$ cat src/rtl/if_id_pkg.sv
// IF/ID pipeline buffer: shared constants and the buffered entry type.
// Optional build macro used by the buffer: IFID_STALL_CNT_EN.
package if_id_pkg;

    localparam int unsigned XLEN  = 32;
    localparam int unsigned DEPTH = 2;

    localparam logic [XLEN-1:0] NOP = 32'h0000_0000;

    typedef struct packed {
        logic [XLEN-1:0] instruction;
        logic [XLEN-1:0] pc;
    } entry_t;

endpackage

$ cat src/rtl/if_id_buffer_if.sv
// IF/ID buffer bus: fetch-side push handshake, decode-side pop handshake and flush.
// The buffer itself takes the slave view; the fetch/decode environment takes master.
interface if_id_buffer_if #(
    parameter int unsigned DATA_W = 32
) ();

    logic [DATA_W-1:0] InInstruction;
    logic [DATA_W-1:0] InPC;
    logic              InValid;
    logic              InReady;
    logic              Flush;
    logic [DATA_W-1:0] OutInstruction;
    logic [DATA_W-1:0] OutPC;
    logic [DATA_W-1:0] OutPCPlus4;
    logic              OutValid;
    logic              OutReady;

    modport slave (
        input  InInstruction, InPC, InValid, Flush, OutReady,
        output InReady, OutInstruction, OutPC, OutPCPlus4, OutValid
    );

    modport master (
        output InInstruction, InPC, InValid, Flush, OutReady,
        input  InReady, OutInstruction, OutPC, OutPCPlus4, OutValid
    );

endinterface

$ cat src/rtl/if_id_buffer.sv
// IF/ID buffer: 2-entry in-order FIFO of {instruction, pc} between fetch and decode.
// InReady/OutValid come from the registered count only; Flush empties the buffer
// and drops that cycle's input. Defining IFID_STALL_CNT_EN adds the StallCount
// output, counting cycles where decode holds a valid head.
module if_id_buffer
    import if_id_pkg::*;
#(
    parameter int unsigned       DATA_W   = XLEN,
    parameter logic [DATA_W-1:0] NOP_WORD = DATA_W'(NOP)
) (
    input  logic        Clk,
    input  logic        Reset,
`ifdef IFID_STALL_CNT_EN
    output logic [31:0] StallCount,
`endif
    if_id_buffer_if.slave bus
);

    entry_t            mem [DEPTH];
    logic              rd_ptr;
    logic              wr_ptr;
    logic [1:0]        count;
    logic              push;
    logic              pop;
    entry_t            head;
    logic [DATA_W-1:0] out_instr;
    logic [DATA_W-1:0] out_pc;

    assign bus.InReady  = (count < 2'(DEPTH));
    assign bus.OutValid = (count != '0);
    assign push         = bus.InValid && bus.InReady;
    assign pop          = bus.OutValid && bus.OutReady;
    assign head         = mem[rd_ptr];

    // Head presentation: NOP and PC 0 when empty, otherwise the oldest entry.
    always_comb begin
        out_instr = NOP_WORD;
        out_pc    = '0;
        if (bus.OutValid) begin
            out_instr = DATA_W'(head.instruction);
            out_pc    = DATA_W'(head.pc);
        end
    end

    assign bus.OutInstruction = out_instr;
    assign bus.OutPC          = out_pc;
    assign bus.OutPCPlus4     = out_pc + DATA_W'(4);

    // Storage, pointers and occupancy; flush wins over any push/pop that cycle.
    always_ff @(posedge Clk or negedge Reset) begin
        if (!Reset) begin
            for (int unsigned i = 0; i < DEPTH; i++) begin
                mem[i] <= '0;
            end
            rd_ptr <= 1'b0;
            wr_ptr <= 1'b0;
            count  <= '0;
        end else if (bus.Flush) begin
            rd_ptr <= 1'b0;
            wr_ptr <= 1'b0;
            count  <= '0;
        end else begin
            if (push) begin
                mem[wr_ptr] <= '{instruction: XLEN'(bus.InInstruction), pc: XLEN'(bus.InPC)};
                wr_ptr      <= ~wr_ptr;
            end
            if (pop) begin
                rd_ptr <= ~rd_ptr;
            end
            count <= count + {1'b0, push} - {1'b0, pop};
        end
    end

`ifdef IFID_STALL_CNT_EN
    // Decode back-pressure counter; survives Flush, cleared only by Reset.
    always_ff @(posedge Clk or negedge Reset) begin
        if (!Reset) begin
            StallCount <= '0;
        end else if (bus.OutValid && !bus.OutReady) begin
            StallCount <= StallCount + 32'd1;
        end
    end
`endif

endmodule

$ cat src/flat_wrapper.sv
// flat-port wrapper written by rule: the top's interface ports become plain ports
module if_id_buffer_flat import if_id_pkg::*;
#(
    parameter int unsigned       DATA_W   = XLEN,
    parameter logic [DATA_W-1:0] NOP_WORD = DATA_W'(NOP)
)
  (Clk, Reset, bus_InInstruction, bus_InPC, bus_InValid, bus_Flush, bus_OutReady, bus_InReady, bus_OutInstruction, bus_OutPC, bus_OutPCPlus4, bus_OutValid);
  if_id_buffer_if #(.DATA_W(DATA_W)) bus_i ();
  input  logic Clk;
  input  logic Reset;
  input wire logic [$bits(bus_i.InInstruction)-1:0] bus_InInstruction;
  input wire logic [$bits(bus_i.InPC)-1:0] bus_InPC;
  input wire logic [$bits(bus_i.InValid)-1:0] bus_InValid;
  input wire logic [$bits(bus_i.Flush)-1:0] bus_Flush;
  input wire logic [$bits(bus_i.OutReady)-1:0] bus_OutReady;
  output wire logic [$bits(bus_i.InReady)-1:0] bus_InReady;
  output wire logic [$bits(bus_i.OutInstruction)-1:0] bus_OutInstruction;
  output wire logic [$bits(bus_i.OutPC)-1:0] bus_OutPC;
  output wire logic [$bits(bus_i.OutPCPlus4)-1:0] bus_OutPCPlus4;
  output wire logic [$bits(bus_i.OutValid)-1:0] bus_OutValid;
  assign bus_i.InInstruction = bus_InInstruction;
  assign bus_i.InPC = bus_InPC;
  assign bus_i.InValid = bus_InValid;
  assign bus_i.Flush = bus_Flush;
  assign bus_i.OutReady = bus_OutReady;
  assign bus_InReady = bus_i.InReady;
  assign bus_OutInstruction = bus_i.OutInstruction;
  assign bus_OutPC = bus_i.OutPC;
  assign bus_OutPCPlus4 = bus_i.OutPCPlus4;
  assign bus_OutValid = bus_i.OutValid;
  if_id_buffer #(.DATA_W(DATA_W), .NOP_WORD(NOP_WORD)) u_core (.Clk(Clk), .Reset(Reset), .bus(bus_i));
endmodule
$ cat config.mk
export PLATFORM = ihp-sg13g2
export DESIGN_NAME = if_id_buffer_flat
export DESIGN_NICKNAME = d
export VERILOG_FILES = /design/src/rtl/if_id_pkg.sv /design/src/rtl/if_id_buffer_if.sv /design/src/rtl/if_id_buffer.sv /design/src/flat_wrapper.sv
export SDC_FILE = /design/constraint.sdc
export NUM_CORES = 1
export LEC_CHECK = 0
export BUFFER_PORTS_ARGS = -buffer_cell sg13g2_buf_1
export CORE_MARGIN = 17
export CORE_UTILIZATION = 50
export DETAILED_ROUTE_END_ITERATION = 12
export PLACE_DENSITY_LB_ADDON = 0.3
export SLEW_MARGIN = 10
export SYNTH_ARGS = -nofsm -noshare
export SYNTH_HDL_FRONTEND = slang
export SYNTH_SLANG_ARGS = --single-unit
$ cat constraint.sdc
create_clock -name Clk -period 2.07 [get_ports Clk]
set_input_delay 0.414 -clock Clk [delete_from_list [all_inputs] [get_ports Clk]]
set_output_delay 0.414 -clock Clk [all_outputs]
set_load 0.01 [all_outputs]
== Word level (Yosys, flattened, before mapping) ==
Cells that the tools add are included.
Storage, ports and cells
  flip-flop bits (word level): 132
  input port bits: 69
  logic and storage cells: 39
  output and inout bits: 98
Operators by class
  reduce and logical (&&, ||, !) cells: 7
  order comparisons: 4
  bitwise logic cells: 5
  mux-type cells: 13
  $add $sub $neg: 3
Operators by type and width (count)
  two-way mux 64 bit: 4
  bitwise mux 128 bit: 1
  demux 64 bit (select 1 bit): 1
  two-way mux 32 bit: 2
  adder 32 x 3 -> 32 bit, second input constant: 1
  nonzero test 2 bit: 3
  >= comparator 2 bit, second input constant: 2
  two-way mux 1 bit: 4
  inverter 1 -> 2 bit: 2
  logical AND 1 bit: 3
  inverter 1 bit: 3
  adder 2 x 1 -> 2 bit: 1
  < comparator 2 x 1 -> 1 bit, second input constant: 1
  < comparator 2 bit, second input constant: 1
  two-way mux 2 bit: 1
  AND reduction 2 bit: 1
  subtractor 2 x 1 -> 2 bit: 1

== Logic depth before layout (Yosys ltp) ==
Gate-level depths: netlist (run 1).
  depth in word-level cells: 6
  gate-level depth with buffers: 9
  depth with buffers taken out: 7

== Worst setup path after synthesis (run 1) ==
No wires, ideal clock.
  path kind: flip-flop to output port
  start point: reg u_core.rd_ptr
  end point: out bus_OutPCPlus4[27]
  path buffers: 3
  cell stages (with the launch flop): 9
  path slack: 401 ps
  arrival time: 1255 ps
  data required time: 1656 ps
  path through: dfrbpq_1 > buf_16 > buf_16 > mux2_2 > nand4_1 > or4_1 > buf_8 > nor4_1 > xor2_1
On the way
  word-level cells in the longest chain between the ends: 6
RTL lines
  start, declared: line if_id_buffer.sv:20  | logic rd_ptr;
  start signal, assigned: line if_id_buffer.sv:68  | rd_ptr <= ~rd_ptr;
  inverter 1 -> 2 bit (not written as such): line if_id_buffer.sv:33  | assign head = mem[rd_ptr];
  two-way mux 64 bit (not written as such) (3 in series): line if_id_buffer.sv:33
  two-way mux 32 bit: line if_id_buffer.sv:39  | if (bus.OutValid) begin
  adder 32 x 3 -> 32 bit: line if_id_buffer.sv:47  | assign bus.OutPCPlus4 = out_pc + DATA_W'(4);
  end, declared: line flat_wrapper.sv:19  | output wire logic [$bits(bus_i.OutPCPlus4)-1:0] bus_OutPCPlus4;
No other way between the ends. The select of a mux whose other input is x is not followed.

== Worst setup path after layout (run 1) ==
  start point: reg u_core.rd_ptr
  end point: out bus_OutPCPlus4[29]
Same word-level chain as after synthesis.

==> results of run 1 <==
-- area by class of cell --
class,instances,area [um^2]
multi-input cells,414,5410
repair buffers,314,2700
inverters,14,79.8
clock buffers,49,1500
flip-flops and latches,132,6470
fillers,1019,7400
clock inverters,4,21.8
-- worst register-to-register path, stage delays in order (launching register included) --
cell	delay, ns
dfrbpq_1	0.21
nand2b_1	0.19
nor3_1	0.39
buf_8	0.19
buf_1	0.18
mux2_1	0.20
-- power by group --
part           internal [W]  switching (W)
registers           0.00437       0.000282
clock network       0.00229       0.000917
logic              0.000752       0.000619
total               0.00742        0.00182
-- cell families (layout without fill, tap and decap cells) --
group,count (synthesis),count (layout),share of synthesized area [%]
AO/OA/AOI/OAI,61,61,4.85
multiplexers,141,141,21.0
XOR/XNOR,31,31,3.67
flip-flops,132,132,52.7
buffers and inverters,59,381,4.82
AND/OR/NAND/NOR,181,181,13.0
-- routing by layer --
layer | routed length, um | vias to the layer above | global-route usage (%) | share of wire [%]
Metal2 | 15200 | 2571 | 25.8 | 55
Metal3 | 11700 | 149 | 14.9 | 42
Metal4 | 890 | 0 | 0.0490 | 3.2
Metal5 | 0 | - | 0 | 0
Metal1 | - | 2836 | - | -
-- path summary, 6_finish.rpt --
check	from	end	slack [ns]	cells past startpoint
setup / recovery	u_core.rd_ptr	bus_OutPCPlus4[29]	-0.29	10
hold / removal	bus_InPC[20]	u_core.mem[20]	0.25	2
setup reg to reg	u_core.count[1]	u_core.mem[117]	0.58	5
hold reg to reg	u_core.mem[94]	u_core.mem[94]	0.31	1
max in group asynchronous	Reset	u_core.mem[24]	1.07	4
min in group asynchronous	Reset	u_core.mem[67]	0.40	1
-- what timing repair did --
item,CTS,global route
setup buffers,33,26
resized for setup,59,36
setup endpoints to repair,43,40
pin swaps,22,19
-- sequential cells by signal, indices dropped and copies added (netlist names) --
register / flops
u_core.rd_ptr: 1
u_core.wr_ptr: 1
u_core.count: 2
u_core.mem: 128
-- per-stage QoR --
step / hold slack [ns] / setup WS [ns]
global route: 0.217 / -0.386
CTS: 0.229 / -0.150
global placement: 0.308 / 0.0918
floorplan: 0.299 / 0.401
finish: 0.249 / -0.295
detailed placement: 0.309 / -0.0381
-- cell usage in the layout (no fill, tap or decap), drive strengths merged --
| cell type | netlist | routed |
|---|---|---|
| xnor2 | 15 | 15 |
| inv | 14 | 18 |
| nor3 | 9 | 9 |
| nand2b | 52 | 52 |
| mux2 | 141 | 141 |
| a21oi | 53 | 53 |
| nand4 | 6 | 6 |
| o21ai | 2 | 2 |
| and3 | 1 | 1 |
| nand3 | 13 | 13 |
| nor2 | 8 | 8 |
| and2 | 7 | 7 |
| nor4 | 11 | 11 |
| or2 | 2 | 2 |
| a21o | 1 | 1 |
| nand3b | 6 | 6 |
| xor2 | 16 | 16 |
| nand2 | 65 | 65 |
| dfrbpq | 132 | 132 |
| buf | 45 | 363 |
| a221oi | 5 | 5 |
| or4 | 1 | 1 |
==> flow_summary.html, run 1 <==
<table>
<tr><th>Metric</th><th>Value</th></tr>
<tr><th colspan="2">Critical path</th></tr>
<tr><td>Critical path arrival</td><td>1.95 ns</td></tr>
<tr><td>Maximum fanout count along the critical path</td><td>8</td></tr>
<tr><td>Class of the most critical setup path</td><td>reg2out</td></tr>
<tr><td>CP required</td><td>between 1.5 and 2 ns</td></tr>
<tr><td>Worst setup EP type</td><td>output pin</td></tr>
<tr><td>Slowest cell on the critical path</td><td>a221oi_1</td></tr>
<tr><td>Largest incremental delay on the critical path</td><td>roughly 0.23 ns</td></tr>
<tr><td>Crit-path leading delay family</td><td>buffers and inverters</td></tr>
<tr><td>Cells along the critical path</td><td>buf_1 -&gt; buf_2 -&gt; nand3b_1 -&gt; a221oi_1 -&gt; buf_1 -&gt; nand2_2 -&gt; buf_8 -&gt; nor4_2 -&gt; xor2_1 -&gt; buf_2</td></tr>
<tr><td>Worst setup SP type</td><td>flop</td></tr>
<tr><td>CP Buf/Inv Count</td><td>5</td></tr>
<tr><th colspan="2">Finish</th></tr>
<tr><td>Post-route standard cell area excluding fillers</td><td>0.0162 mm^2</td></tr>
<tr><td>Fraction of final layout cells sized beyond drive strength 1</td><td>18.3%</td></tr>
<tr><td>Area delta synth-&gt;final</td><td>31.9%</td></tr>
<tr><td>NumNets Final</td><td>994</td></tr>
<tr><td>ANT cells</td><td>0</td></tr>
<tr><td>Final core utilization</td><td>68.6%</td></tr>
<tr><td>Final Instance Count excl. Fillers</td><td>927</td></tr>
<tr><th colspan="2">Route</th></tr>
<tr><td>Total length of routed wires</td><td>roughly 28000 um</td></tr>
<tr><td>Starting DRC count in detailed routing</td><td>around 350</td></tr>
<tr><td>Post-route antenna net violation count</td><td>0</td></tr>
<tr><td>Via count normalized by instance count</td><td>~6</td></tr>
<tr><td>Total via count in the routed design</td><td>roughly 5600</td></tr>
<tr><td>Detailed Routing Iterations Pass 1</td><td>5</td></tr>
<tr><td>Average wire per cell in the routed design</td><td>between 20 and 30 um</td></tr>
<tr><td>Number of remaining DRC errors</td><td>0</td></tr>
<tr><th colspan="2">Floorplan</th></tr>
<tr><td>Tap Count</td><td>0</td></tr>
<tr><td>Number of rows in the core area</td><td>40</td></tr>
<tr><td>Overall die area</td><td>about 0.036 mm^2</td></tr>
<tr><td>Core ar.</td><td>about 0.024 mm^2</td></tr>
<tr><td>Horizontal die dimension</td><td>approximately 190 um</td></tr>
<tr><td>DIE HEIGHT</td><td>191 um</td></tr>
<tr><td>Effective utilization at floorplan</td><td>52.0%</td></tr>
<tr><td>Number of top-level design ports</td><td>167</td></tr>
<tr><th colspan="2">STA</th></tr>
<tr><td>Max Fclk</td><td>between 0.4 and 0.5 GHz</td></tr>
<tr><td>Setup violations, final</td><td>23</td></tr>
<tr><td>Final-report max-slew violation count</td><td>0</td></tr>
<tr><td>Slew @ Worst Pin</td><td>about 0.44 ns</td></tr>
<tr><td>Endpoints failing hold</td><td>0</td></tr>
<tr><td>Post-Route Setup TNS</td><td>-4.74 ns</td></tr>
<tr><td>Worst-case clock skew</td><td>between 0.005 and 0.006 ns</td></tr>
<tr><td>Min cycle time layout</td><td>roughly 2.4 ns</td></tr>
<tr><td>Pins over their fanout limit</td><td>1</td></tr>
<tr><td>Tcrit/Tclk final</td><td>114%</td></tr>
<tr><td>Headroom to the max-slew limit</td><td>between 80% and 90%</td></tr>
<tr><td>Unrepaired setup endpoints after global routing</td><td>true</td></tr>
<tr><td>Setup WS post-layout</td><td>-0.295 ns</td></tr>
<tr><th colspan="2">Synth</th></tr>
<tr><td>Dominant cells by area after synthesis</td><td>dfrbpq_1, mux2_1, nand2b_1</td></tr>
<tr><td>Mapped Avg Cell Area</td><td>between 20 and 25 um^2</td></tr>
<tr><td>Nets in the synthesized netlist</td><td>674</td></tr>
<tr><td>Top-count cell post-synth</td><td>dfrbpq_1</td></tr>
<tr><td>Area share of the leading cell type in the synthesized netlist</td><td>a little over half</td></tr>
<tr><td>Post-synthesis instance total</td><td>~600</td></tr>
<tr><td>Distinct cell type count of the synthesized netlist</td><td>31</td></tr>
<tr><td>Most common library cells after synthesis</td><td>dfrbpq_1, mux2_1, nand2_1</td></tr>
<tr><td>Post-Syn Area</td><td>about 0.012 mm^2</td></tr>
<tr><td>Most area-hungry cell type in the Yosys netlist</td><td>dfrbpq_1</td></tr>
<tr><td>Most used DFF post-synth</td><td>dfrbpq_1</td></tr>
<tr><td>Yosys Warn Count</td><td>1</td></tr>
<tr><td>Number of synthesized register bits</td><td>between 100 and 150</td></tr>
<tr><td>Seq/Total Area, Yosys</td><td>a little over half</td></tr>
<tr><th colspan="2">Placement</th></tr>
<tr><td>Cell count after placement</td><td>~820</td></tr>
<tr><td>Routability Congestion</td><td>~0.52</td></tr>
<tr><td>Estimated wirelength of the detail-placed design</td><td>roughly 20000 um</td></tr>
<tr><td>Count of buffers from port buffering</td><td>166</td></tr>
<tr><td>Area after detailed placement</td><td>approximately 0.014 mm^2</td></tr>
<tr><th colspan="2">Job</th></tr>
<tr><td>Maximum Capacitance Violations</td><td>0</td></tr>
<tr><th colspan="2">Clocking</th></tr>
<tr><td>Root buffer cell</td><td>buf_8</td></tr>
<tr><td>Total CTS buffers</td><td>between 40 and 50</td></tr>
<tr><td>Clock latency at the later pin of the worst-skew pair</td><td>0.37 ns</td></tr>
<tr><td>Num Clock Sinks</td><td>132</td></tr>
<tr><td>Clock transition at the registers of the reported paths</td><td>about 0.030 ns</td></tr>
<tr><td>Number of H-tree branching levels</td><td>5</td></tr>
<tr><td>Cts hold-fix bufs</td><td>0</td></tr>
<tr><td>CTS tree</td><td>done</td></tr>
<tr><td>Clock buffer depth</td><td>3</td></tr>
<tr><th colspan="2">Outcome</th></tr>
<tr><td>Violations in the final reports</td><td>fanout limit, setup timing</td></tr>
<tr><td>Result of the run</td><td>finished, violations left</td></tr>
<tr><th colspan="2">Global route</th></tr>
<tr><td>Total GRT Usage</td><td>about a tenth</td></tr>
<tr><td>Pin count of the biggest net entering global routing</td><td>17</td></tr>
<tr><td>Global-route wire length before repair</td><td>41100 um</td></tr>
<tr><td>Number of global-route vias before repair</td><td>5860</td></tr>
<tr><td>Antenna violations before repair</td><td>0</td></tr>
<tr><td>GR Overflow Total</td><td>0</td></tr>
<tr><th colspan="2">Power and ir drop</th></tr>
<tr><td>Power consumption</td><td>approximately 0.0092 W</td></tr>
<tr><td>Cell area power density</td><td>571 mW/mm^2</td></tr>
<tr><td>Worst-case vdd ir drop</td><td>approximately 0.0086 V</td></tr>
<tr><td>Static leakage power</td><td>between 600 and 700 nW</td></tr>
<tr><th colspan="2">Min path</th></tr>
<tr><td>Type of the worst min-delay path</td><td>in2reg</td></tr>
</table>
Power figures use the tool's default switching activity.
==> run 2: changes to the inputs <==
PLACE_DENSITY = 0.76   (was not set)
PLACE_DENSITY_LB_ADDON = not set   (was 0.3)
==> run 2 against run 1 <==
  * The run still ends with fanout limit, setup timing unresolved
  * Global-route usage grew 0.21 points
  * Critical endpoint is now bus_OutPCPlus4[30]
  * Largest cell class unchanged
  * Clock skew shrank 0.0016 ns
  * Register-to-register slack gained 0.08 ns
  * Cell count shrank 0.54%
  * Critical path depth grew 2
==> flow_summary.html, run 2 (same netlist as run 1, synthesis figures left out) <==
<table>
<tr><th>Metric</th><th>Value</th></tr>
<tr><th colspan="2">Outcome</th></tr>
<tr><td>Result of the run</td><td>finished, violations left (unchanged)</td></tr>
<tr><td>Violations in the final reports</td><td>fanout limit, setup timing (unchanged)</td></tr>
<tr><th colspan="2">Critical path</th></tr>
<tr><td>CP required</td><td>1.66 ns (about the same)</td></tr>
<tr><td>Class of the most critical setup path</td><td>reg2out (unchanged)</td></tr>
<tr><td>Critical path arrival</td><td>1.87 ns (was 1.95 ns)</td></tr>
<tr><td>Worst setup SP type</td><td>flop (unchanged)</td></tr>
<tr><td>Worst setup EP type</td><td>output pin (unchanged)</td></tr>
<tr><td>Maximum fanout count along the critical path</td><td>7 (was 8)</td></tr>
<tr><td>Worst reg-to-reg path cell count</td><td>5 (unchanged)</td></tr>
<tr><th colspan="2">Route</th></tr>
<tr><td>Total via count in the routed design</td><td>5643 (was 5556)</td></tr>
<tr><td>Number of remaining DRC errors</td><td>0 (unchanged)</td></tr>
<tr><td>Via count normalized by instance count</td><td>6.12 (was 5.99)</td></tr>
<tr><td>Starting DRC count in detailed routing</td><td>289 (was 349)</td></tr>
<tr><td>Detailed Routing Iterations Pass 1</td><td>4 (was 5)</td></tr>
<tr><td>Average wire per cell in the routed design</td><td>30.6 um (was 30.0 um)</td></tr>
<tr><td>Total length of routed wires</td><td>28200 um (was 27800 um)</td></tr>
<tr><td>Post-route antenna net violation count</td><td>0 (unchanged)</td></tr>
<tr><th colspan="2">Global route</th></tr>
<tr><td>Total GRT Usage</td><td>10.1% (was 9.88%)</td></tr>
<tr><td>Global-route wire length before repair</td><td>42100 um (was 41100 um)</td></tr>
<tr><td>Antenna violations before repair</td><td>0 (unchanged)</td></tr>
<tr><td>Number of global-route vias before repair</td><td>5938 (was 5860)</td></tr>
<tr><td>GR Overflow Total</td><td>0 (unchanged)</td></tr>
<tr><td>Pin count of the biggest net entering global routing</td><td>17 (unchanged)</td></tr>
<tr><th colspan="2">Finish</th></tr>
<tr><td>Most common cell after layout, fill and taps aside</td><td>buf_1 (unchanged)</td></tr>
<tr><td>Max FFs per register</td><td>128 (unchanged)</td></tr>
<tr><td>Largest Register</td><td>u_core.mem (unchanged)</td></tr>
<tr><td>ANT cells</td><td>0 (unchanged)</td></tr>
<tr><td>Commonest cells after routing, fill and taps aside</td><td>buf_1, mux2_1, dfrbpq_1 (unchanged)</td></tr>
<tr><td>Fraction of final layout cells sized beyond drive strength 1</td><td>19.3% (was 18.3%)</td></tr>
<tr><td>NumNets Final</td><td>989 (was 994)</td></tr>
<tr><td>Count of filler cells inserted in the layout</td><td>1007 (was 1019)</td></tr>
<tr><td>Area delta synth-&gt;final</td><td>33.1% (was 31.9%)</td></tr>
<tr><td>Final Instance Count excl. Fillers</td><td>922 (was 927)</td></tr>
<tr><td>Registers with the most flip-flops</td><td>u_core.mem: 128 flops, u_core.count: 2 flops (unchanged)</td></tr>
<tr><td>Final core utilization</td><td>69.2% (was 68.6%)</td></tr>
<tr><th colspan="2">STA</th></tr>
<tr><td>Worst-case clock skew</td><td>0.00362 ns (was 0.00527 ns)</td></tr>
<tr><td>Slew @ Worst Pin</td><td>0.251 ns (was 0.435 ns)</td></tr>
<tr><td>Final-report max-slew violation count</td><td>0 (unchanged)</td></tr>
<tr><td>Min cycle time layout</td><td>2.29 ns (was 2.36 ns)</td></tr>
<tr><td>Unrepaired setup endpoints after global routing</td><td>true (unchanged)</td></tr>
<tr><td>Endpoints failing hold</td><td>0 (unchanged)</td></tr>
<tr><td>Max Fclk</td><td>0.437 GHz (was 0.423 GHz)</td></tr>
<tr><td>Worst hold slack across all endpoints</td><td>0.250 ns (was 0.249 ns)</td></tr>
<tr><td>Setup violations, final</td><td>23 (unchanged)</td></tr>
<tr><td>Tcrit/Tclk final</td><td>110% (was 114%)</td></tr>
<tr><td>Setup WS post-layout</td><td>-0.217 ns (was -0.295 ns)</td></tr>
<tr><td>Headroom to the max-slew limit</td><td>90.0% (was 82.6%)</td></tr>
<tr><td>Pins over their fanout limit</td><td>1 (unchanged)</td></tr>
<tr><th colspan="2">Floorplan</th></tr>
<tr><td>Core ar.</td><td>0.0236 mm^2 (unchanged)</td></tr>
<tr><td>Number of top-level design ports</td><td>167 (unchanged)</td></tr>
<tr><td>DIE HEIGHT</td><td>191 um (unchanged)</td></tr>
<tr><td>Number of rows in the core area</td><td>40 (unchanged)</td></tr>
<tr><td>Horizontal die dimension</td><td>191 um (unchanged)</td></tr>
<tr><td>Effective utilization at floorplan</td><td>52.0% (unchanged)</td></tr>
<tr><td>Overall die area</td><td>0.0363 mm^2 (unchanged)</td></tr>
<tr><td>Tap Count</td><td>0 (unchanged)</td></tr>
<tr><th colspan="2">Clocking</th></tr>
<tr><td>Num Clock Sinks</td><td>132 (unchanged)</td></tr>
<tr><td>Clock latency at the later pin of the worst-skew pair</td><td>0.37 ns (about the same)</td></tr>
<tr><td>Total CTS buffers</td><td>49 (unchanged)</td></tr>
<tr><td>Root buffer cell</td><td>buf_8 (unchanged)</td></tr>
<tr><td>Clock transition at the registers of the reported paths</td><td>0.02 ns (was 0.03 ns)</td></tr>
<tr><td>CTS tree</td><td>done (unchanged)</td></tr>
<tr><td>Number of H-tree branching levels</td><td>5 (unchanged)</td></tr>
<tr><td>Clock buffer depth</td><td>3 (unchanged)</td></tr>
<tr><th colspan="2">Placement</th></tr>
<tr><td>Cell count after placement</td><td>817 (was 815)</td></tr>
<tr><td>Routability Congestion</td><td>0.556 (was 0.519)</td></tr>
<tr><td>Estimated wirelength of the detail-placed design</td><td>20400 um (was 20300 um)</td></tr>
<tr><td>Worst setup slack after placement</td><td>-0.0238 ns (was -0.0381 ns)</td></tr>
<tr><td>Count of buffers from port buffering</td><td>166 (unchanged)</td></tr>
<tr><th colspan="2">Power and ir drop</th></tr>
<tr><td>Static leakage power</td><td>602 nW (was 609 nW)</td></tr>
<tr><td>Worst-case vdd ir drop</td><td>0.00636 V (was 0.00857 V)</td></tr>
<tr><td>Power consumption</td><td>0.00931 W (was 0.00924 W)</td></tr>
<tr><td>Cell area power density</td><td>570 mW/mm^2 (was 571 mW/mm^2)</td></tr>
<tr><th colspan="2">Min path</th></tr>
<tr><td>Number of instances on the worst hold path</td><td>2 (unchanged)</td></tr>
<tr><td>Type of the worst min-delay path</td><td>in2reg (unchanged)</td></tr>
<tr><th colspan="2">Job</th></tr>
<tr><td>Maximum Capacitance Violations</td><td>0 (unchanged)</td></tr>
</table>
-- run 2: cell types whose count changed in the layout (fill, tap and decap cells not counted), moves of 3 or more --
cell | previous run | this run
nand2_2 | 5 | 8
buf_1 | 239 | 229
nand2_1 | 60 | 57
buf_16 | 16 | 20
-- run 2: routing by layer --
metal	wire length, um	up-vias	GRT usage (%)
Metal3	12100	170	15.5
Metal5	0	-	0
Metal2	15300	2647	25.9
Metal4	802	0	0.0613
Metal1	-	2826	-
-- run 2: path summary, 6_finish.rpt --
check	end	slack, ns	start
max	bus_OutPCPlus4[30]	-0.22	u_core.rd_ptr
min reg2reg	u_core.mem[46]	0.31	u_core.mem[46]
max reg2reg	u_core.mem[4]	0.66	u_core.count[1]
max in group asynchronous	u_core.mem[108]	1.10	Reset
min in group asynchronous	u_core.mem[85]	0.40	Reset
min	u_core.mem[73]	0.25	bus_InPC[9]
-- run 2: power breakdown --
| group | total (W) | switching (W) | internal, W |
|---|---|---|---|
| logic | 0.00143 | 0.000640 | 0.000787 |
| clock network | 0.00321 | 0.000923 | 0.00229 |
| registers | 0.00467 | 0.000292 | 0.00437 |
| total | 0.00931 | 0.00185 | 0.00745 |
-- run 2: layout make-up --
type                            instances  area [um^2]  share of cell area (%)
Timing Repair Buffer                  309         2830                    17.3
Clock inverter                          4         21.8                   0.133
Multi-Input combinational cell        414         5420                    33.2
Inverter                               14         83.5                   0.511
Clock buffer                           49         1500                    9.21
Sequential cell                       132         6470                    39.6
-- run 2: critical path, cell delays in order (launching register included) --
cell,delay [ns]
dfrbpq_2,0.20
buf_8,0.09
buf_16,0.08
buf_16,0.07
buf_16,0.07
nand2b_1,0.09
a21oi_2,0.10
buf_2,0.11
nand4_1,0.14
buf_4,0.14
nor4_2,0.16
xor2_1,0.15
buf_2,0.11
-- run 2: what timing repair did --
item | in CTS | in global routing
setup buffers | 34 | 21
endpoints found under the setup margin | 45 | 45
hold buffers | 0 | 0
resized for setup | 78 | 47
pin swaps | 24 | 31
-- run 2: metrics by stage --
step | setup TNS [ns] | instance area, um^2
4_1_cts | -1.54 | 15900
3_5_place_dp | -0.0518 | 13700
3_3_place_gp | 0 | 13700
6_report | -2.34 | 16300
5_1_grt | -5.13 | 16300
2_1_floorplan | 0 | 12300
==> run 3: changes to the inputs <==
ABC_AREA = 1   (was not set)
==> run 3 against run 2 <==
  * The run still ends with fanout limit, setup timing unresolved
  * Clock power is essentially flat
  * Power shrank 6.5%
  * Combinational power shrank 26%
  * Synthesized area shrank 2.9%
  * Cell count grew 25%
  * Worst hold slack lost 0.013 ns
  * Via count grew 9.7%
  * Critical path depth grew 7
  * First-iteration DRC count shrank 5.2%
==> flow_summary.html, run 3 <==
<table>
<tr><th>Metric</th><th>Value</th></tr>
<tr><th colspan="2">Finish</th></tr>
<tr><td>Largest Register</td><td>u_core.mem (unchanged)</td></tr>
<tr><td>ANT cells</td><td>0 (unchanged)</td></tr>
<tr><td>NumNets Final</td><td>1223 (was 989)</td></tr>
<tr><td>Area delta synth-&gt;final</td><td>33.1% (about the same)</td></tr>
<tr><td>Commonest cells after routing, fill and taps aside</td><td>buf_1, o21ai_1, nand2_1 (was buf_1, mux2_1, dfrbpq_1)</td></tr>
<tr><td>Registers with the most flip-flops</td><td>u_core.mem: 128 flops, u_core.count: 2 flops (unchanged)</td></tr>
<tr><td>Max FFs per register</td><td>128 (unchanged)</td></tr>
<tr><td>Most common cell after layout, fill and taps aside</td><td>buf_1 (unchanged)</td></tr>
<tr><td>Fraction of final layout cells sized beyond drive strength 1</td><td>12.6% (was 19.3%)</td></tr>
<tr><th colspan="2">Floorplan</th></tr>
<tr><td>Number of top-level design ports</td><td>167 (unchanged)</td></tr>
<tr><td>Core ar.</td><td>0.0233 mm^2 (was 0.0236 mm^2)</td></tr>
<tr><td>Number of rows in the core area</td><td>40 (unchanged)</td></tr>
<tr><td>Horizontal die dimension</td><td>188 um (was 191 um)</td></tr>
<tr><td>Overall die area</td><td>0.0355 mm^2 (was 0.0363 mm^2)</td></tr>
<tr><td>DIE HEIGHT</td><td>188 um (was 191 um)</td></tr>
<tr><td>Effective utilization at floorplan</td><td>51.2% (was 52.0%)</td></tr>
<tr><td>Tap Count</td><td>0 (unchanged)</td></tr>
<tr><th colspan="2">Clocking</th></tr>
<tr><td>Total CTS buffers</td><td>49 (unchanged)</td></tr>
<tr><td>CTS tree</td><td>done (unchanged)</td></tr>
<tr><td>Cts hold-fix bufs</td><td>0 (unchanged)</td></tr>
<tr><td>Root buffer cell</td><td>buf_8 (unchanged)</td></tr>
<tr><td>Num Clock Sinks</td><td>132 (unchanged)</td></tr>
<tr><td>Clock latency at the later pin of the worst-skew pair</td><td>0.36 ns (was 0.37 ns)</td></tr>
<tr><td>Number of H-tree branching levels</td><td>5 (unchanged)</td></tr>
<tr><td>Clock transition at the registers of the reported paths</td><td>0.02 ns (about the same)</td></tr>
<tr><td>Clock buffer depth</td><td>3 (unchanged)</td></tr>
<tr><th colspan="2">Route</th></tr>
<tr><td>Post-route antenna net violation count</td><td>0 (unchanged)</td></tr>
<tr><td>Wire length on Metal4</td><td>361 um (was 802 um)</td></tr>
<tr><td>Metal2 wire length</td><td>13300 um (was 15300 um)</td></tr>
<tr><td>Detailed Routing Iterations Pass 1</td><td>5 (was 4)</td></tr>
<tr><td>Total length of routed wires</td><td>24900 um (was 28200 um)</td></tr>
<tr><td>Starting DRC count in detailed routing</td><td>274 (was 289)</td></tr>
<tr><td>Via count normalized by instance count</td><td>5.35 (was 6.12)</td></tr>
<tr><td>Number of remaining DRC errors</td><td>0 (unchanged)</td></tr>
<tr><td>Total via count in the routed design</td><td>6192 (was 5643)</td></tr>
<tr><td>Average wire per cell in the routed design</td><td>21.5 um (was 30.6 um)</td></tr>
<tr><td>Metal3 routed WL</td><td>11200 um (was 12100 um)</td></tr>
<tr><th colspan="2">Critical path</th></tr>
<tr><td>Cells along the critical path</td><td>nand2_2 -&gt; nand2_2 -&gt; nand3_1 -&gt; buf_1 -&gt; nor3_2 -&gt; nand4_1 -&gt; nor3_2 -&gt; nand4_1 -&gt; buf_2 -&gt; nor3_2 -&gt; nand4_1 -&gt; nor3_2 -&gt; nand4_1 -&gt; buf_2 -&gt; nor2_2 -&gt; nand3_1 -&gt; nand2_1 -&gt; nand2_1 -&gt; buf_2 (was buf_8 -&gt; buf_16 -&gt; buf_16 -&gt; buf_16 -&gt; nand2b_1 -&gt; a21oi_2 -&gt; buf_2 -&gt; nand4_1 -&gt; buf_4 -&gt; nor4_2 -&gt; xor2_1 -&gt; buf_2)</td></tr>
<tr><td>Class of the most critical setup path</td><td>reg2out (unchanged)</td></tr>
<tr><td>Worst setup SP type</td><td>flop (unchanged)</td></tr>
<tr><td>Maximum fanout count along the critical path</td><td>6 (was 7)</td></tr>
<tr><td>Critical path arrival</td><td>2.58 ns (was 1.87 ns)</td></tr>
<tr><td>Crit-path leading delay family</td><td>simple AND/OR/NAND/NOR gates (was buffers and inverters)</td></tr>
<tr><td>CP required</td><td>1.66 ns (about the same)</td></tr>
<tr><td>Largest incremental delay on the critical path</td><td>0.28 ns (was 0.20 ns)</td></tr>
<tr><td>Slowest cell on the critical path</td><td>dfrbpq_2 (unchanged)</td></tr>
<tr><td>CP Buf/Inv Count</td><td>4 (was 7)</td></tr>
<tr><td>Worst setup EP type</td><td>output pin (unchanged)</td></tr>
<tr><th colspan="2">Placement</th></tr>
<tr><td>Routability Congestion</td><td>0.564 (was 0.556)</td></tr>
<tr><td>Estimated wirelength of the detail-placed design</td><td>19000 um (was 20400 um)</td></tr>
<tr><td>Worst setup slack after placement</td><td>-0.450 ns (was -0.0238 ns)</td></tr>
<tr><td>Count of buffers from port buffering</td><td>166 (unchanged)</td></tr>
<tr><th colspan="2">STA</th></tr>
<tr><td>Worst-case clock skew</td><td>0.00675 ns (was 0.00362 ns)</td></tr>
<tr><td>Final-report max-slew violation count</td><td>0 (unchanged)</td></tr>
<tr><td>Max Fclk</td><td>0.334 GHz (was 0.437 GHz)</td></tr>
<tr><td>Tcrit/Tclk final</td><td>144% (was 110%)</td></tr>
<tr><td>Setup violations, final</td><td>22 (was 23)</td></tr>
<tr><td>Pins over their fanout limit</td><td>1 (unchanged)</td></tr>
<tr><td>Setup WS post-layout</td><td>-0.921 ns (was -0.217 ns)</td></tr>
<tr><td>Min cycle time layout</td><td>2.99 ns (was 2.29 ns)</td></tr>
<tr><td>Endpoints failing hold</td><td>0 (unchanged)</td></tr>
<tr><td>Slew @ Worst Pin</td><td>0.264 ns (was 0.251 ns)</td></tr>
<tr><td>Headroom to the max-slew limit</td><td>89.5% (was 90.0%)</td></tr>
<tr><td>Unrepaired setup endpoints after global routing</td><td>true (unchanged)</td></tr>
<tr><th colspan="2">Synth</th></tr>
<tr><td>Most common library cells after synthesis</td><td>o21ai_1, nand2_1, dfrbpq_1 (was dfrbpq_1, mux2_1, nand2_1)</td></tr>
<tr><td>Post-synthesis instance total</td><td>802 (was 605)</td></tr>
<tr><td>Most area-hungry cell type in the Yosys netlist</td><td>dfrbpq_1 (unchanged)</td></tr>
<tr><td>Top-count cell post-synth</td><td>o21ai_1 (was dfrbpq_1)</td></tr>
<tr><td>Number of synthesized register bits</td><td>132 (unchanged)</td></tr>
<tr><td>Post-Syn Area</td><td>0.0119 mm^2 (was 0.0123 mm^2)</td></tr>
<tr><td>Seq/Total Area, Yosys</td><td>54.3% (was 52.7%)</td></tr>
<tr><td>Area share of the leading cell type in the synthesized netlist</td><td>54.3% (was 52.7%)</td></tr>
<tr><td>Distinct cell type count of the synthesized netlist</td><td>25 (was 31)</td></tr>
<tr><td>Yosys Warn Count</td><td>1 (unchanged)</td></tr>
<tr><td>Dominant cells by area after synthesis</td><td>dfrbpq_1, o21ai_1, nand2_1 (was dfrbpq_1, mux2_1, nand2b_1)</td></tr>
<tr><td>Mapped Avg Cell Area</td><td>14.9 um^2 (was 20.3 um^2)</td></tr>
<tr><td>Nets in the synthesized netlist</td><td>871 (was 674)</td></tr>
<tr><td>Most used DFF post-synth</td><td>dfrbpq_1 (unchanged)</td></tr>
<tr><th colspan="2">Global route</th></tr>
<tr><td>Total GRT Usage</td><td>9.34% (was 10.1%)</td></tr>
<tr><td>Global-route wire length before repair</td><td>39400 um (was 42100 um)</td></tr>
<tr><td>Antenna violations before repair</td><td>0 (unchanged)</td></tr>
<tr><td>Number of global-route vias before repair</td><td>6331 (was 5938)</td></tr>
<tr><td>GR Overflow Total</td><td>0 (unchanged)</td></tr>
<tr><td>Pin count of the biggest net entering global routing</td><td>17 (unchanged)</td></tr>
<tr><th colspan="2">Power and ir drop</th></tr>
<tr><td>Worst-case vdd ir drop</td><td>0.00490 V (was 0.00636 V)</td></tr>
<tr><td>Cell area power density</td><td>549 mW/mm^2 (was 570 mW/mm^2)</td></tr>
<tr><td>Static leakage power</td><td>572 nW (was 602 nW)</td></tr>
<tr><td>Power consumption</td><td>0.00870 W (was 0.00931 W)</td></tr>
<tr><th colspan="2">Job</th></tr>
<tr><td>Maximum Capacitance Violations</td><td>0 (unchanged)</td></tr>
<tr><th colspan="2">Outcome</th></tr>
<tr><td>Result of the run</td><td>finished, violations left (unchanged)</td></tr>
<tr><td>Violations in the final reports</td><td>fanout limit, setup timing (unchanged)</td></tr>
<tr><th colspan="2">Min path</th></tr>
<tr><td>Type of the worst min-delay path</td><td>in2reg (unchanged)</td></tr>
</table>
-- run 3: cell types whose count changed after synthesis, moves of 7 or more --
cell      change
mux2_1      -131
nand2_1      +79
o21ai_1     +178
nand2b_1     -48
nor2b_1       +8
xor2_1        -7
mux2_2       -10
inv_1       +118
nor4_1       -10
buf_1        +20
nor2_1       +25
-- run 3: kinds of logic (layout without fill, tap and decap cells) --
| kind of cell | after synthesis | count (layout) | synth area share (%) |
|---|---|---|---|
| xor gates and xnor gates | 19 | 19 | 2.31 |
| AOI/OAI and AO/OA | 237 | 237 | 18.1 |
| buffers and inverters | 186 | 541 | 10.1 |
| and+or+nand+nor | 228 | 228 | 15.2 |
| DFF | 132 | 132 | 54.3 |
-- run 3: through the flow --
stage               cell area [um^2]  setup TNS [ns]  instances  utilization (%)  hold slack, ns
floorplan                      11900           -5.05        802                -           0.266
global placement               14000           -3.35       1089             60.1           0.278
detailed placement             14000           -4.27       1089             60.1           0.281
CTS                            15900          -12.75       1175             68.1           0.219
global route                   15900          -16.90       1157             68.1           0.221
finish                         15900          -12.39       1157             68.1           0.237
-- run 3: area by class of cell --
cell class,instances,area (um^2)
Clock inverter,4,21.8
Fill cell,1174,7430
Timing Repair Buffer,353,2770
Clock buffer,50,1510
Inverter,134,769
Multi-Input combinational cell,484,4330
Sequential cell,132,6470
-- run 3: routing by layer --
metal | track usage [%] | share of wire [%]
Metal5 | 0 | 0
Metal4 | 0.0752 | 1.4
Metal3 | 15.3 | 45
Metal2 | 22.9 | 54
-- run 3: repair_timing --
action	4_1_cts	5_1_grt
setup buffers	35	11
pin swaps	4	3
endpoints found under the setup margin	52	57
gates resized for setup	42	36
-- run 3: path summary, 6_finish.rpt --
| kind | cells after the start | slack (ns) | end | start |
|---|---|---|---|---|
| max | 19 | -0.92 | bus_OutPCPlus4[31] | u_core.rd_ptr |
| min | 3 | 0.24 | u_core.mem[98] | bus_InInstruction[2] |
| max reg2reg | 9 | 0.66 | u_core.mem[4] | u_core.count[1] |
| min reg2reg | 2 | 0.29 | u_core.mem[104] | u_core.mem[104] |
| max in group asynchronous | 4 | 1.03 | u_core.mem[8] | Reset |
| min in group asynchronous | 1 | 0.45 | u_core.mem[88] | Reset |
-- run 3: tightest hold or removal path: cells and delay by family --
family	cells	cell delay (ns)
buffers and inverters	2	0.09
AO/OA/AOI/OAI	1	0.06
-- run 3: report_power, final --
part | internal (W) | switching, W
registers | 0.00421 | 0.000207
logic | 0.000444 | 0.000618
clock network | 0.00230 | 0.000927
